This design was run with modified .lib files in place of the original ASAP7 PDK's. Gate delays, capacitances and power were changed (see the excerpt below), so these are not the results of the original ASAP7. The PDK's .lef, .gds and wire RC files are unchanged.

**config.mk**
```make
export PLATFORM = asap7
export DESIGN_NAME = fetch_ctrl_flat
export DESIGN_NICKNAME = d
export VERILOG_FILES = /design/src/rtl/fetch_if.sv /design/src/rtl/fetch_ctrl.sv /design/src/flat_wrapper.sv
export SDC_FILE = /design/constraint.sdc
export NUM_CORES = 1
export LEC_CHECK = 0
export BUFFER_PORTS_ARGS = -buffer_cell BUFx4_ASAP7_75t_R
export CORE_MARGIN = 1.2
export CORE_UTILIZATION = 49
export CORNER = TC
export DETAILED_ROUTE_END_ITERATION = 10
export GPL_TIMING_DRIVEN = 0
export MAX_ROUTING_LAYER = M5
export PLACE_DENSITY_LB_ADDON = 0.05
export SYNTH_ARGS = -nofsm -noshare
export SYNTH_HDL_FRONTEND = slang
export SYNTH_SLANG_ARGS = --single-unit
export TC_NLDM_LIB_FILES = /design/modified/asap7sc7p5t_AO_RVT_TT_nldm_211120.lib /design/modified/asap7sc7p5t_INVBUF_RVT_TT_nldm_220122.lib /design/modified/asap7sc7p5t_OA_RVT_TT_nldm_211120.lib /design/modified/asap7sc7p5t_SIMPLE_RVT_TT_nldm_211120.lib /design/modified/asap7sc7p5t_SEQ_RVT_TT_nldm_220123.lib
```
**constraint.sdc**
```tcl
# times in ps, capacitances in fF
create_clock -name clk -period 841 [get_ports clk]
set_clock_uncertainty 20 [all_clocks]
set_input_delay 168.2 -clock clk [delete_from_list [all_inputs] [get_ports clk]]
set_output_delay 168.2 -clock clk [all_outputs]
set_load 1 [all_outputs]
```
**src/rtl/fetch_if.sv**
```systemverilog
// Fetch-side bundle: redirect input, imem req/ack channel and
// the downstream instruction valid/ready handshake.
interface fetch_if;
  logic        redirect_valid;
  logic [31:0] redirect_pc;
  logic        imem_req;
  logic [31:0] imem_addr;
  logic        imem_ack;
  logic [31:0] imem_rdata;
  logic        inst_valid;
  logic        inst_ready;
  logic [31:0] inst_out;
  logic [31:0] inst_pc;
  logic [31:0] pc_out;

  modport master (
    input  redirect_valid,
    input  redirect_pc,
    output imem_req,
    output imem_addr,
    input  imem_ack,
    input  imem_rdata,
    output inst_valid,
    input  inst_ready,
    output inst_out,
    output inst_pc,
    output pc_out
  );

  modport slave (
    output redirect_valid,
    output redirect_pc,
    input  imem_req,
    input  imem_addr,
    output imem_ack,
    output imem_rdata,
    input  inst_valid,
    output inst_ready,
    input  inst_out,
    input  inst_pc,
    input  pc_out
  );
endinterface

```
**src/rtl/fetch_ctrl.sv**
```systemverilog
// PC sequencer and single-outstanding instruction fetch with
// squash-on-redirect; at most one instruction every two cycles.
module fetch_ctrl #(
  parameter logic [31:0] RESET_PC = 32'h0000_0000,
  parameter int          ADDR_W   = 32
) (
  input  logic     clk,
  input  logic     rst,
  fetch_if.master  bus
);

  typedef enum logic [1:0] {
    IDLE = 2'd0,
    REQ  = 2'd1,
    HOLD = 2'd2
  } state_t;

  state_t            state_q, state_d;
  logic [ADDR_W-1:0] pc_q, pc_d;
  logic [ADDR_W-1:0] pend_q, pend_d;
  logic              squash_q, squash_d;
  logic              valid_q, valid_d;
  logic [31:0]       iout_q, iout_d;
  logic [ADDR_W-1:0] ipc_q, ipc_d;
  logic [ADDR_W-1:0] tgt;
  logic              ack;
  logic              redir;

  assign tgt   = {bus.redirect_pc[ADDR_W-1:2], 2'b00};
  assign ack   = bus.imem_ack;
  assign redir = bus.redirect_valid;

  always_ff @(posedge clk or posedge rst) begin
    if (rst) begin
      state_q  <= IDLE;
      pc_q     <= RESET_PC;
      pend_q   <= '0;
      squash_q <= 1'b0;
      valid_q  <= 1'b0;
      iout_q   <= '0;
      ipc_q    <= '0;
    end else begin
      state_q  <= state_d;
      pc_q     <= pc_d;
      pend_q   <= pend_d;
      squash_q <= squash_d;
      valid_q  <= valid_d;
      iout_q   <= iout_d;
      ipc_q    <= ipc_d;
    end
  end

  always_comb begin
    state_d  = state_q;
    pc_d     = pc_q;
    pend_d   = pend_q;
    squash_d = squash_q;
    valid_d  = valid_q;
    iout_d   = iout_q;
    ipc_d    = ipc_q;
    unique case (state_q)
      IDLE: state_d = REQ;
      REQ: begin
        // the address on the bus only moves once the access has been acked
        unique case (1'b1)
          ack && redir: begin
            pc_d     = tgt;
            squash_d = 1'b0;
          end
          ack && !redir && squash_q: begin
            pc_d     = pend_q;
            squash_d = 1'b0;
          end
          ack && !redir && !squash_q: begin
            iout_d  = bus.imem_rdata;
            ipc_d   = pc_q;
            valid_d = 1'b1;
            pc_d    = pc_q + 32'd4;
            state_d = HOLD;
          end
          !ack && redir: begin
            pend_d   = tgt;
            squash_d = 1'b1;
          end
          default: ;
        endcase
      end
      HOLD: begin
        if (redir) begin
          valid_d = 1'b0;
          pc_d    = tgt;
          state_d = REQ;
        end else if (bus.inst_ready) begin
          valid_d = 1'b0;
          state_d = REQ;
        end
      end
      default: state_d = IDLE;
    endcase
  end

  assign bus.imem_req   = (state_q == REQ);
  assign bus.imem_addr  = pc_q;
  assign bus.inst_valid = valid_q;
  assign bus.inst_out   = iout_q;
  assign bus.inst_pc    = ipc_q;
  assign bus.pc_out     = pc_q;

endmodule

```
**src/flat_wrapper.sv**
```systemverilog
// flat-port wrapper written by rule: the top's interface ports become plain ports
module fetch_ctrl_flat 
#(
  parameter logic [31:0] RESET_PC = 32'h0000_0000,
  parameter int          ADDR_W   = 32
)
  (clk, rst, bus_redirect_valid, bus_redirect_pc, bus_imem_req, bus_imem_addr, bus_imem_ack, bus_imem_rdata, bus_inst_valid, bus_inst_ready, bus_inst_out, bus_inst_pc, bus_pc_out);
  fetch_if bus_i ();
  input  logic clk;
  input  logic rst;
  input wire logic [$bits(bus_i.redirect_valid)-1:0] bus_redirect_valid;
  input wire logic [$bits(bus_i.redirect_pc)-1:0] bus_redirect_pc;
  output wire logic [$bits(bus_i.imem_req)-1:0] bus_imem_req;
  output wire logic [$bits(bus_i.imem_addr)-1:0] bus_imem_addr;
  input wire logic [$bits(bus_i.imem_ack)-1:0] bus_imem_ack;
  input wire logic [$bits(bus_i.imem_rdata)-1:0] bus_imem_rdata;
  output wire logic [$bits(bus_i.inst_valid)-1:0] bus_inst_valid;
  input wire logic [$bits(bus_i.inst_ready)-1:0] bus_inst_ready;
  output wire logic [$bits(bus_i.inst_out)-1:0] bus_inst_out;
  output wire logic [$bits(bus_i.inst_pc)-1:0] bus_inst_pc;
  output wire logic [$bits(bus_i.pc_out)-1:0] bus_pc_out;
  assign bus_i.redirect_valid = bus_redirect_valid;
  assign bus_i.redirect_pc = bus_redirect_pc;
  assign bus_imem_req = bus_i.imem_req;
  assign bus_imem_addr = bus_i.imem_addr;
  assign bus_i.imem_ack = bus_imem_ack;
  assign bus_i.imem_rdata = bus_imem_rdata;
  assign bus_inst_valid = bus_i.inst_valid;
  assign bus_i.inst_ready = bus_inst_ready;
  assign bus_inst_out = bus_i.inst_out;
  assign bus_inst_pc = bus_i.inst_pc;
  assign bus_pc_out = bus_i.pc_out;
  fetch_ctrl #(.RESET_PC(RESET_PC), .ADDR_W(ADDR_W)) u_core (.clk(clk), .rst(rst), .bus(bus_i));
endmodule
```
**asap7_excerpts/config.mk**
```make
# From asap7/config.mk (excerpt)
# The design's config.mk overrides what is set with ?=.
export DONT_USE_CELLS          = *x1p*_ASAP7* *xp*_ASAP7*
export DONT_USE_CELLS          += SDF* ICG*
export IO_PLACER_H             ?= M4
export IO_PLACER_V             ?= M5
export PLACE_DENSITY ?= 0.60
export MIN_ROUTING_LAYER       ?= M2
export MIN_CLK_ROUTING_LAYER   ?= M4
export MAX_ROUTING_LAYER       ?= M7
```
**asap7_excerpts/tech.lef**
```lef
# From asap7/lef/asap7_tech_1x_201209.lef (excerpt)
LAYER M1
  TYPE ROUTING ;
  DIRECTION VERTICAL ;
  PITCH 0.036 ;
  WIDTH 0.018 ;
END M1
LAYER M2
  TYPE ROUTING ;
  DIRECTION HORIZONTAL ;
  WIDTH 0.018 ;
  PITCH 0.045 0.036 ;
END M2
LAYER M3
  TYPE ROUTING ;
  DIRECTION VERTICAL ;
  PITCH 0.036 ;
  WIDTH 0.018 ;
END M3
LAYER M4
  TYPE ROUTING ;
  DIRECTION HORIZONTAL ;
  PITCH 0.048 ;
  WIDTH 0.024 ;
END M4
LAYER M5
  TYPE ROUTING ;
  DIRECTION VERTICAL ;
  PITCH 0.048 ;
  WIDTH 0.024 ;
END M5
LAYER M6
  TYPE ROUTING ;
  DIRECTION HORIZONTAL ;
  PITCH 0.064 ;
  WIDTH 0.032 ;
END M6
LAYER M7
  TYPE ROUTING ;
  DIRECTION VERTICAL ;
  PITCH 0.064 ;
  WIDTH 0.032 ;
  TYPE ROUTING ;
  DIRECTION VERTICAL ;
END M7
# From asap7/lef/asap7sc7p5t_28_R_1x_220121a.lef (excerpt)
SITE asap7sc7p5t
  CLASS CORE ;
  SIZE 0.054 BY 0.270 ;
END asap7sc7p5t
```
**asap7_excerpts/setRC.tcl**
```tcl
# From asap7/setRC.tcl (excerpt)
# Resistance in kohm and capacitance in fF, per um of wire. Final timing uses extracted values instead.
set_layer_rc -layer M2 -resistance 4.62311E-02 -capacitance 1.84542E-01
set_layer_rc -layer M3 -resistance 3.63251E-02 -capacitance 1.53955E-01
set_layer_rc -layer M4 -resistance 2.03083E-02 -capacitance 1.89434E-01
set_layer_rc -layer M5 -resistance 1.93005E-02 -capacitance 1.71593E-01
set_layer_rc -layer M6 -resistance 1.18619E-02 -capacitance 1.76146E-01
set_layer_rc -layer M7 -resistance 1.25311E-02 -capacitance 1.47030E-01
set_wire_rc -signal -resistance 3.23151E-02 -capacitance 1.73323E-01
set_wire_rc -clock -resistance 5.13971E-02 -capacitance 1.44549E-01
```
**asap7_excerpts/modified/cells.lib**
```liberty
/* Modified .lib (not the original ASAP7 values) */
/* Excerpt of the modified library that the flow read. It holds, for a selection of cell families,
   the type with the most instances after synthesis. It also covers part of the worst setup path
   after synthesis. Some of that path's arcs have their delay table, with only the index points near
   the path's slews and loads. Where several tables fit an arc's edges, the slowest sets its delay;
   tables that set no delay on this path are left out. The other tables are samples, cut to their
   first index points. All files have the units and conditions of the first. Everything else is left
   out. */
/* /design/modified/asap7sc7p5t_AO_RVT_TT_nldm_211120.lib (modified) */
library (asap7sc7p5t_AO_RVT_TT_nldm_211120) {
  delay_model : table_lookup;
  capacitive_load_unit (1,ff);
  leakage_power_unit : "1pW";
  time_unit : "1ps";
  voltage_unit : "1V";
  input_threshold_pct_fall : 50;
  input_threshold_pct_rise : 50;
  nom_voltage : 0.7;
  output_threshold_pct_fall : 50;
  output_threshold_pct_rise : 50;
  slew_lower_threshold_pct_fall : 10;
  slew_lower_threshold_pct_rise : 10;
  slew_upper_threshold_pct_fall : 90;
  slew_upper_threshold_pct_rise : 90;
  lu_table_template (delay_template_7x7_x1) {
    variable_1 : input_net_transition;
    variable_2 : total_output_net_capacitance;
  }
  power_lut_template (power_template_7x7_x1) {
    variable_1 : input_transition_time;
    variable_2 : total_output_net_capacitance;
  }
  cell (AO21x1_ASAP7_75t_R) {
    area : 0.08748;
    leakage_power () {
      value : 63.0932;
    }
    pin (Y) {
      direction : output;
      function : "(A1 * A2) + (B)";
      timing () {
        related_pin : "A1";
        timing_sense : positive_unate;
        timing_type : combinational;
        cell_rise (delay_template_7x7_x1) {
          index_1 ("5, 10");
          index_2 ("0.72, 1.44, 2.88");
          values ( \
            "17.5016, 20.9368, 27.1787", \
            "18.6646, 22.098, 28.3343" \
          );
        }
      }
      internal_power () {
        related_pin : "B";
        when : "(!A1 * !A2)";
        rise_power (power_template_7x7_x1) {
          index_1 ("5, 10");
          index_2 ("0.72, 1.44");
          values ( \
            "0.0778254, 0.080947", \
            "0.0746222, 0.0775675" \
          );
        }
      }
    }
    pin (A1) {
      direction : input;
      capacitance : 0.533784;
    }
    pin (A2) {
      direction : input;
      capacitance : 0.547219;
    }
    pin (B) {
      direction : input;
      capacitance : 0.547908;
    }
  }
}
/* /design/modified/asap7sc7p5t_INVBUF_RVT_TT_nldm_220122.lib (modified) */
library (asap7sc7p5t_INVBUF_RVT_TT_nldm_211120) {
  lu_table_template (delay_template_7x7_x1) {
    variable_1 : input_net_transition;
    variable_2 : total_output_net_capacitance;
  }
  cell (BUFx2_ASAP7_75t_R) {
    area : 0.0729;
    leakage_power () {
      value : 98.2267;
    }
    pin (Y) {
      direction : output;
      function : "A";
      timing () {
        related_pin : "A";
        timing_sense : positive_unate;
        timing_type : combinational;
        cell_rise (delay_template_7x7_x1) {
          index_1 ("5, 10, 20, 40");
          index_2 ("1.44, 2.88, 5.76, 11.52");
          values ( \
            "15.4252, 18.4452, 23.8874, 34.3061", \
            "17.0444, 20.001, 25.5428, 35.8996", \
            "19.9869, 22.9635, 28.3816, 38.7359", \
            "24.8662, 27.936, 33.4106, 43.8092" \
          );
        }
      }
    }
    pin (A) {
      direction : input;
      capacitance : 0.486194;
    }
  }
  cell (INVx1_ASAP7_75t_R) {
    area : 0.04374;
    leakage_power () {
      value : 27.6258;
    }
    pin (Y) {
      direction : output;
      function : "!A";
      timing () {
        related_pin : "A";
        timing_sense : negative_unate;
        timing_type : combinational;
        cell_rise (delay_template_7x7_x1) {
          index_1 ("5, 10");
          index_2 ("0.72, 1.44");
          values ( \
            "5.80201, 8.26665", \
            "7.30746, 9.75736" \
          );
        }
      }
    }
    pin (A) {
      direction : input;
      capacitance : 0.743914;
    }
  }
}
/* /design/modified/asap7sc7p5t_OA_RVT_TT_nldm_211120.lib (modified) */
library (asap7sc7p5t_OA_RVT_TT_nldm_211120) {
  lu_table_template (delay_template_7x7_x1) {
    variable_1 : input_net_transition;
    variable_2 : total_output_net_capacitance;
  }
  power_lut_template (power_template_7x7_x1) {
    variable_1 : input_transition_time;
    variable_2 : total_output_net_capacitance;
  }
  cell (OA21x2_ASAP7_75t_R) {
    area : 0.10206;
    leakage_power () {
      value : 101.359;
    }
    pin (Y) {
      direction : output;
      function : "(A1 * B) + (A2 * B)";
      internal_power () {
        related_pin : "B";
        when : "(!A1 * A2)";
        rise_power (power_template_7x7_x1) {
          index_1 ("5, 10");
          index_2 ("1.44, 2.88");
          values ( \
            "0.159618, 0.167331", \
            "0.156215, 0.163696" \
          );
        }
      }
    }
    pin (A1) {
      direction : input;
      capacitance : 0.687808;
    }
    pin (A2) {
      direction : input;
      capacitance : 0.725265;
    }
    pin (B) {
      direction : input;
      capacitance : 0.710091;
    }
  }
  cell (OAI21x1_ASAP7_75t_R) {
    area : 0.11664;
    pin (Y) {
      direction : output;
      function : "(!A1 * !A2) + (!B)";
      timing () {
        related_pin : "B";
        timing_sense : negative_unate;
        timing_type : combinational;
        when : "(!A1 * A2)";
        cell_fall (delay_template_7x7_x1) {
          index_1 ("40, 80, 160");
          index_2 ("0.72, 1.44, 2.88");
          values ( \
            "13.9013, 16.9158, 21.8044", \
            "17.9685, 22.046, 28.6947", \
            "23.2916, 28.6876, 37.5072" \
          );
        }
      }
    }
    pin (A1) {
      direction : input;
      capacitance : 1.37938;
    }
    pin (A2) {
      direction : input;
      capacitance : 1.1811;
    }
    pin (B) {
      direction : input;
      capacitance : 1.55086;
    }
  }
  cell (OAI22x1_ASAP7_75t_R) {
    area : 0.1458;
    pin (Y) {
      direction : output;
      function : "(!A1 * !A2) + (!B1 * !B2)";
      timing () {
        related_pin : "B1";
        timing_sense : negative_unate;
        timing_type : combinational;
        when : "(A1 * A2 * !B2)";
        cell_rise (delay_template_7x7_x1) {
          index_1 ("10, 20");
          index_2 ("0.72, 1.44");
          values ( \
            "11.7429, 14.2185", \
            "13.9823, 16.5151" \
          );
        }
      }
    }
    pin (A1) {
      direction : input;
      capacitance : 1.32713;
    }
    pin (A2) {
      direction : input;
      capacitance : 1.49817;
    }
    pin (B1) {
      direction : input;
      capacitance : 1.21365;
    }
    pin (B2) {
      direction : input;
      capacitance : 1.39102;
    }
  }
}
/* /design/modified/asap7sc7p5t_SIMPLE_RVT_TT_nldm_211120.lib (modified) */
library (asap7sc7p5t_SIMPLE_RVT_TT_nldm_211120) {
  lu_table_template (delay_template_7x7_x1) {
    variable_1 : input_net_transition;
    variable_2 : total_output_net_capacitance;
  }
  cell (AND3x1_ASAP7_75t_R) {
    area : 0.08748;
    leakage_power () {
      value : 72.5472;
    }
    pin (Y) {
      direction : output;
      function : "(A * B * C)";
      timing () {
        related_pin : "C";
        timing_sense : positive_unate;
        timing_type : combinational;
        cell_rise (delay_template_7x7_x1) {
          index_1 ("20, 40");
          index_2 ("0.72, 1.44, 2.88");
          values ( \
            "24.4737, 27.9822, 34.041", \
            "27.2014, 30.7961, 36.9459" \
          );
        }
      }
    }
    pin (A) {
      direction : input;
      capacitance : 0.518984;
    }
    pin (B) {
      direction : input;
      capacitance : 0.486653;
    }
    pin (C) {
      direction : input;
      capacitance : 0.486015;
    }
  }
  cell (NAND2x1_ASAP7_75t_R) {
    area : 0.08748;
    leakage_power () {
      value : 39.2313;
    }
    pin (Y) {
      direction : output;
      function : "(!A) + (!B)";
      timing () {
        related_pin : "A";
        timing_sense : negative_unate;
        timing_type : combinational;
        cell_rise (delay_template_7x7_x1) {
          index_1 ("5, 10");
          index_2 ("0.72, 1.44, 2.88");
          values ( \
            "7.57528, 9.73915, 13.9596", \
            "8.82752, 11.0624, 15.2688" \
          );
        }
      }
    }
    pin (A) {
      direction : input;
      capacitance : 0.910968;
    }
    pin (B) {
      direction : input;
      capacitance : 0.911105;
    }
  }
  cell (NOR2x1_ASAP7_75t_R) {
    area : 0.08748;
    leakage_power () {
      value : 43.4933;
    }
    pin (Y) {
      direction : output;
      function : "(!A * !B)";
      timing () {
        related_pin : "A";
        timing_sense : negative_unate;
        timing_type : combinational;
        cell_rise (delay_template_7x7_x1) {
          index_1 ("5, 10, 20");
          index_2 ("0.72, 1.44, 2.88");
          values ( \
            "6.93212, 9.02769, 13.156", \
            "8.05518, 10.1673, 14.3171", \
            "9.83828, 12.1885, 16.3605" \
          );
        }
      }
    }
    pin (A) {
      direction : input;
      capacitance : 0.921251;
    }
    pin (B) {
      direction : input;
      capacitance : 0.935806;
    }
  }
  cell (OR2x2_ASAP7_75t_R) {
    area : 0.08748;
    pin (Y) {
      direction : output;
      function : "(A) + (B)";
      timing () {
        related_pin : "B";
        timing_sense : positive_unate;
        timing_type : combinational;
        cell_rise (delay_template_7x7_x1) {
          index_1 ("20, 40, 80");
          index_2 ("2.88, 5.76, 11.52");
          values ( \
            "31.2945, 38.5086, 52.0853", \
            "38.0138, 45.3019, 59.0787", \
            "47.25, 54.6091, 68.4327" \
          );
        }
      }
    }
    pin (A) {
      direction : input;
      capacitance : 0.440844;
    }
    pin (B) {
      direction : input;
      capacitance : 0.453065;
    }
  }
  cell (OR3x1_ASAP7_75t_R) {
    area : 0.08748;
    leakage_power () {
      value : 54.3326;
    }
    pin (Y) {
      direction : output;
      function : "(A) + (B) + (C)";
    }
    pin (A) {
      direction : input;
      capacitance : 0.514613;
    }
    pin (B) {
      direction : input;
      capacitance : 0.481164;
    }
    pin (C) {
      direction : input;
      capacitance : 0.481413;
    }
  }
  cell (TIEHIx1_ASAP7_75t_R) {
    area : 0.04374;
    leakage_power () {
      value : 0.561173;
    }
    pin (H) {
      direction : output;
      function : "1";
    }
  }
  cell (XNOR2x2_ASAP7_75t_R) {
    area : 0.16038;
    leakage_power () {
      value : 137.191;
    }
    pin (Y) {
      direction : output;
      function : "(A * B) + (!A * !B)";
      timing () {
        related_pin : "A";
        timing_sense : positive_unate;
        timing_type : combinational;
        when : "B";
        cell_rise (delay_template_7x7_x1) {
          index_1 ("5, 10");
          index_2 ("1.44, 2.88, 5.76");
          values ( \
            "22.791, 26.6373, 33.2426", \
            "23.9926, 27.8385, 34.4451" \
          );
        }
      }
    }
    pin (A) {
      direction : input;
      capacitance : 0.865663;
    }
    pin (B) {
      direction : input;
      capacitance : 0.83691;
    }
  }
}
/* /design/modified/asap7sc7p5t_SEQ_RVT_TT_nldm_220123.lib (modified) */
library (asap7sc7p5t_SEQ_RVT_TT_nldm_220123) {
  lu_table_template (delay_template_7x7) {
    variable_1 : input_net_transition;
    variable_2 : total_output_net_capacitance;
  }
  power_lut_template (passive_power_template_7x1) {
    variable_1 : input_transition_time;
  }
  cell (DFFASRHQNx1_ASAP7_75t_R) {
    area : 0.37908;
    leakage_power () {
      value : 248.157;
    }
    pin (QN) {
      direction : output;
      function : "IQN";
      timing () {
        related_pin : "CLK";
        timing_sense : non_unate;
        timing_type : rising_edge;
        cell_rise (delay_template_7x7) {
          index_1 ("5, 10, 20");
          index_2 ("0.72, 1.44, 2.88");
          values ( \
            "36.4131, 40.0955, 46.1511", \
            "37.6376, 41.3189, 47.3786", \
            "40.0199, 43.7135, 49.7667" \
          );
        }
      }
    }
    pin (CLK) {
      direction : input;
      capacitance : 0.430496;
      internal_power () {
        when : "(!D * !RESETN * !SETN * !QN)";
        rise_power (passive_power_template_7x1) {
          index_1 ("5, 10");
          values ( \
            "0.18424, 0.182235" \
          );
        }
      }
    }
    pin (D) {
      direction : input;
      capacitance : 0.522361;
    }
    pin (RESETN) {
      direction : input;
      capacitance : 0.688005;
    }
    pin (SETN) {
      direction : input;
      capacitance : 1.00389;
    }
    ff (IQN,IQNN) {
      clear : "!SETN";
      clocked_on : "CLK";
      next_state : "!D";
      preset : "!RESETN";
    }
  }
}
```
The following results are with the modified .lib, not the original.
# --- Word-level counts from Yosys, hierarchy flattened ---
# Cells that the tools add are included.
word_totals:
  register_bits: 130
  inputBits: 69
op_classes:
  n_addsub: 1
  eq_ne: 6
  muxes: 12
  reduce_logical: 18
ops:
  columns: ["op", "n"]
  rows:
  - ["$pmux 32 s3", 1]
  - ["$pmux 32 s2", 1]
  - ["$add 32x3->32 const B", 1]
  - ["$mux 32", 1]
  - ["$reduce_and 2->1", 4]
  - ["$mux 2", 3]
  - ["$pmux 2 s3", 1]
  - ["$reduce_and 3->1", 2]
  - ["$logic_and 1x1->1", 5]
  - ["$ne 4x1->1 const B", 1]
  - ["$pmux 1 s2", 2]
  - ["$reduce_bool 2->1", 2]
  - ["$logic_not 1->1", 3]
  - ["$mux 1", 3]
  - ["$ne 3x3->1 const B", 1]
  - ["$eq 2x1->1 const B", 1]
  - ["$eq 2x2->1 const B", 1]
  - ["$logic_not 2->1", 1]
  - ["$ne 2x1->1 const B", 1]
  - ["$ne 2x2->1 const B", 1]
  - ["$reduce_or 2->1", 1]

# --- Longest topological paths before layout ---
logic_depth:
  depth_word: 6
  ltp_mapped: 8
  depth_no_buf: 5

# --- Worst setup path after synthesis ---
# No wires, ideal clock.
synth_timing:
  kind: "in2reg"
  start: "input bus_redirect_valid"
  end: "register u_core.pc_q[31] (netlist: u_core.bus.imem_addr[31])"
  arrival_ps: 373.2
  path_slack_ps: 427.6
  stages: 8
  path_cell_list: "BUFx2 -> AND3x1 -> BUFx2 -> OR2x2 -> BUFx2 -> BUFx2 -> OAI21x1 -> OAI22x1"
synth_between:
  elab_chain_len: 5
  word_cells_on_any_way: 10
  classes_between: "eq/ne (2); mux (2); reduce/logical (6)"
synth_rtl:
  columns: ["element", "line", "text"]
  rows:
  - ["start: declaration", "flat_wrapper.sv:11", "input wire logic [$bits(bus_i.redirect_valid)-1:0] bus_redirect_valid;"]
  - ["$logic_not 1->1", "fetch_ctrl.sv:70, fetch_ctrl.sv:74", null]
  - ["$logic_and 1x1->1", "fetch_ctrl.sv:70, fetch_ctrl.sv:74", null]
  - ["$logic_and 1x1->1 (on tied branches)", "fetch_ctrl.sv:74, fetch_ctrl.sv:70", null]
  - ["$pmux 32 s3 or $ne 4x1->1 (tied branches)", null, null]
  - ["$pmux 32 s2 or $reduce_and 3->1 (tied branches)", null, null]
  - ["end signal: assignment", "fetch_ctrl.sv:44", "pc_q <= pc_d;"]
  - ["end: declaration", "fetch_ctrl.sv:19", "logic [ADDR_W-1:0] pc_q, pc_d;"]
# Several ways; a longest one is shown, not always the timed one.
# A chain may end at the register's enable or synchronous reset.

# --- Final worst setup path ---
layout_timing:
  start: "register u_core.state_q[0]"
  end: "output bus_imem_req"
layout_between:
  elab_chain_len: 1
layout_rtl:
  columns: ["element", "line", "text"]
  rows:
  - ["start: declaration", "fetch_ctrl.sv:18", "state_t state_q, state_d;"]
  - ["start signal: assignment", "fetch_ctrl.sv:43", "state_q <= state_d;"]
  - ["$eq 2x1->1", "fetch_ctrl.sv:102", "assign bus.imem_req = (state_q == REQ);"]
  - ["end: declaration", "flat_wrapper.sv:13", "output wire logic [$bits(bus_i.imem_req)-1:0] bus_imem_req;"]
# No other way between the ends.

# --- Use of the excerpt's cells after synthesis ---
synth_cells_by_type:
  columns: ["lib_cell", "n", "area_um2"]
  rows:
  - ["DFFASRHQNx1", 126, 47.764]
  - ["INVx1", 116, 5.074]
  - ["OA21x2", 107, 10.920]
  - ["BUFx2", 83, 6.051]
  - ["AO21x1", 77, 6.736]
  - ["NAND2x1", 43, 3.762]
  - ["OR3x1", 29, 2.537]
  - ["AND3x1", 20, 1.750]
  - ["OAI21x1", 15, 1.750]
  - ["OR2x2", 12, 1.050]
  - ["NOR2x1", 8, 0.700]
  - ["OAI22x1", 6, 0.875]
  - ["XNOR2x2", 5, 0.802]
  - ["TIEHIx1", 1, 0.044]
  - ["other types (21)", 93, 12.262]
  - ["all cells", 741, 102.075]

# --- Worst setup path after synthesis, arc by arc ---
# No wires, ideal clock.
synth_launch:
  kind: "in2reg"
  port_arrival_ps: 168.2
synth_path_arcs:
  columns: ["lib_cell", "pins", "edges", "in_slew_ps", "fanout", "load_fF", "cell_delay_ps", "t_out_ps"]
  rows:
  - ["BUFx2", "A -> Y", "rise -> rise", 0.0, 8, 4.79, 20.4, 188.6]
  - ["AND3x1", "C -> Y", "rise -> rise", 22.3, 1, 0.49, 23.6, 212.3]
  - ["BUFx2", "A -> Y", "rise -> rise", 10.7, 9, 5.27, 24.8, 237.1]
  - ["OR2x2", "B -> Y", "rise -> rise", 24.1, 6, 3.00, 33.0, 270.0]
  - ["BUFx2", "A -> Y", "rise -> rise", 21.0, 10, 7.44, 31.7, 301.7]
  - ["BUFx2", "A -> Y", "rise -> rise", 32.6, 10, 11.31, 41.6, 343.3]
  - ["OAI21x1", "B -> Y", "rise -> fall", 47.7, 1, 1.21, 16.9, 360.1]
  - ["OAI22x1", "B1 -> Y", "fall -> rise", 18.8, 1, 0.52, 13.0, 373.2]
synth_path_end:
  arrival_ps: 373.2
  t_required_ps: 800.7
  path_slack_ps: 427.6

The following results are with the modified .lib, not the original.
==> run_results.csv <==
group,metric,value,unit
outcome,outcome,"finished, final reports clean",
placement,io_buffers,189,
synthesis,synthSimpleGateAreaFrac,13.3,%
timing,worst_pin_slew,90.7,ps
finish,multi_input_area,42.4,um2
synthesis,syn_avg_cell_area,0.138,um2
setup_path,r2r_cells,6,
pwr,p_switching,0.342,mW
die,die_x,16.8,um
pwr,leakage,72.4,nW
synthesis,synthCells,741,
detailed_routing,wl_per_cell,2.21,um
setup_path,required,653,ps
detailed_routing,drcViolationCount,0,
clock_network,cts_setup_buffers,0,
setup_path,cpPeakStageDelay,55,ps
placement,hpwl,1970,um
clock_network,cts_sinks,126,
placement,postPlaceCellArea,131,um2
clock_network,cts_buffer_depth,2,
pwr,power_frac_clock,19.7,%
clock_network,cts_hold_buf,0,
pwr,powerDensity,6200,nW/um2
clock_network,tritoncts,"done",
synthesis,synth.yosys.seq_area_share,46.8,%
die,initial_core_util,50.6,%
global_route,grt_pass1_wl,4090,um
finish,final_area,138,um2
timing,drv_slew,0,
synthesis,synth_common_cells,"126 x DFFASRHQNx1, 116 x INVx1, 107 x OA21x2",
worst_hold_path,hp-class,"reg2reg",
synthesis,ys_seq_elements,126,
setup_path,cp_max_fo,10,
placement,place_inst,1166,
setup_path,worst_path_most_repeated_cell,"BUFx2",
timing,fin_crit_sh,56.1,%
die,io_pins,199,
detailed_routing,via_per_inst,7.07,
job,maxCapViolCount,0,
clock_network,htree_levels,4,
synthesis,synth_area,102,um2
global_route,first_global_vias,7682,
synthesis,synth_area_leaders,"DFFASRHQNx1 47%, OA21x2 11%, AO21x1 6.6%",
detailed_routing,wl_m4,308,um
timing,finalCriticalPeriod,472,ps
synthesis,synthFlopType,"DFFASRHQNx1",
finish,finalNonFillerCells,1198,
synthesis,yosysMostFrequentCell,"DFFASRHQNx1",
timing,hold_violations,0,
pwr,irDropWorstVdd,1.69,mV
finish,drive_gt1_share,43.0,%
detailed_routing,wl_m2,960,um
worst_hold_path,whs_path_depth,1,
pwr,p_seq_share,30.4,%
global_route,grt_start_max_net_pins,56,
detailed_routing,finalWirelength,2650,um
clock_network,cts_resized,0,
setup_path,slowest_stage,"DFFASRHQNx1",
timing,maxSlewHeadroom,71.7,%
timing,setup_tns,0,ps
synthesis,synth_fa_ha_area_share,0,%
timing,setup-violations-final,0,
die,fp-row-count,52,
clock_network,cts_root_buf,"BUFx4",
detailed_routing,drt-initial-drc-count,274,
placement,finalWeightedCongestion,0.645,
die,core_area,202,um2
synthesis,netlist.area_leader.share,46.8,%
synthesis,synth_comb_area_leader,"compound AO/OA/AOI/OAI gates",
finish,nets,1150,
synthesis,async_flop_share,100,%
detailed_routing,ant_nets,0,
clock_network,clk_pin_slew_worst_paths,13,ps
die,die_area,283,um2
clock_network,numCtsBuffers,17,
synthesis,yosys.cell_types.count,35,
die,fp.dieH,16.8,um
clock_network,clock_latency,73,ps
timing,rsz0062_at_grt,"no",
synthesis,synth_compound_area_share,27.5,%
timing,fmax,2120,MHz
finish,diodes,0,
pwr,switching_share,40.1,%
global_route,grt_overflow_total,0,
setup_path,start_kind,"flop",
detailed_routing,drt-pass1-iter-count,4,
synthesis,synth_warnings,1,
pwr,p_comb_share,49.9,%
setup_path,crit_chain,"INVx1 -> AND2x2 -> BUFx2 -> BUFx2 -> BUFx4",
setup_path,cp.arrival,284,ps
setup_path,path_class,"reg2out",
finish,syn_to_final_growth,34.9,%
pwr,p_int,0.511,mW
synthesis,synth_top_cell_by_area,"DFFASRHQNx1",
detailed_routing,dr_wl_m3,1260,um
setup_path,worst_setup_path_end_kind,"primary output",
finish,fillers,1181,
synthesis,synth_xor_area_share,0.786,%
global_route,grt_usage,14.8,%
detailed_routing,vias,8469,
finish,final-seq-area,47.8,um2
## sequential cells by signal (all words and copies together) (netlist names)
| signal | flops |
|---|---|
| u_core.bus.imem_addr | 30 |
| u_core.bus.inst_out | 32 |
| u_core.bus.inst_pc | 30 |
| u_core.bus.inst_valid | 1 |
| u_core.pend_q | 30 |
| u_core.squash_q | 1 |
| u_core.state_q | 2 |
## routing by layer
| metal | up-vias | GRT usage [%] | part of all wire, % |
|---|---|---|---|
| M2 | 4625 | 27.1 | 36 |
| M5 | 0 | 3.56 | 4.5 |
| M6 | 0 | - | 0 |
| M3 | 676 | 22.2 | 48 |
| M1 | 3025 | - | - |
| M7 | - | - | 0 |
| M4 | 143 | 3.08 | 12 |
## kinds of logic after synthesis
logic type,after synthesis
other,2
flip-flops,126
XOR/XNOR,5
AND/OR/NAND/NOR,145
buffers and inverters,205
AO/OA/AOI/OAI,258
## layout make-up
type,instances,area share [%]
flip-flops and latches,126,34.7
multi-input cells,408,30.8
well taps,104,2.20
tie cells,132,4.19
repair buffers,191,14.5
plain buffers,89,4.87
inverters,116,3.71
clock inverters,7,0.339
clock buffers,25,4.72
## power by group through the flow
stage	registers, mW	clock network (mW)	logic (mW)
6_report	0.260	0.168	0.425
5_1_grt	0.264	0.175	0.452
4_1_cts	0.259	0.169	0.429
3_5_place_dp	0.261	0	0.427
3_3_place_gp	0.261	0	0.423
2_1_floorplan	0.255	0	0.292
## worst paths after layout
check / from / to / slack [ps]
max reg2reg: u_core.bus.imem_addr[9] / u_core.bus.imem_addr[17] / 486
min in group asynchronous: rst / u_core.bus.inst_pc[5] / 104
min reg2reg: u_core.bus.imem_addr[31] / u_core.bus.imem_addr[31] / 23
min: u_core.bus.imem_addr[31] / u_core.bus.imem_addr[31] / 23
max: u_core.state_q[0] / bus_imem_req / 369
max in group asynchronous: rst / u_core.bus.inst_out[2] / 617
## critical path: cells and delay by family, from the launching register on
family / cells / cell delay [ps]
buffers and inverters: 4 / 127
DFF: 1 / 55
and+or+nand+nor: 1 / 27
## cell usage in the layout (no fill, tap or decap), drive strengths merged, types with 6 or more instances in the layout
| cell | synthesis | layout |
|---|---|---|
| DFFASRHQN | 126 | 126 |
| AO221 | 9 | 9 |
| OR5 | 11 | 11 |
| NOR2 | 8 | 8 |
| OR4 | 7 | 7 |
| AND3 | 20 | 20 |
| TIELO | 1 | 6 |
| AO21 | 77 | 77 |
| OA211 | 19 | 19 |
| OAI21 | 15 | 15 |
| AOI221 | 7 | 7 |
| OR3 | 29 | 29 |
| AND2 | 6 | 6 |
| OR2 | 12 | 12 |
| TIEHI | 1 | 126 |
| OA21 | 107 | 107 |
| BUF | 89 | 305 |
| INV | 116 | 123 |
| OAI22 | 6 | 6 |
| NAND2 | 43 | 43 |
## metrics by stage
step / util [%] / hold WS, ps / total power, mW / setup slack [ps]
3_5_place_dp: 64.8 / 22.7 / 0.689 / 385
4_1_cts: 68.3 / 22.5 / 0.858 / 370
3_3_place_gp: 64.5 / 22.3 / 0.684 / 276
5_1_grt: 68.3 / 23.4 / 0.891 / 360
2_1_floorplan: - / 21.3 / 0.546 / 384
6_report: 68.3 / 22.7 / 0.853 / 369
(Power assumes the default switching activity.)
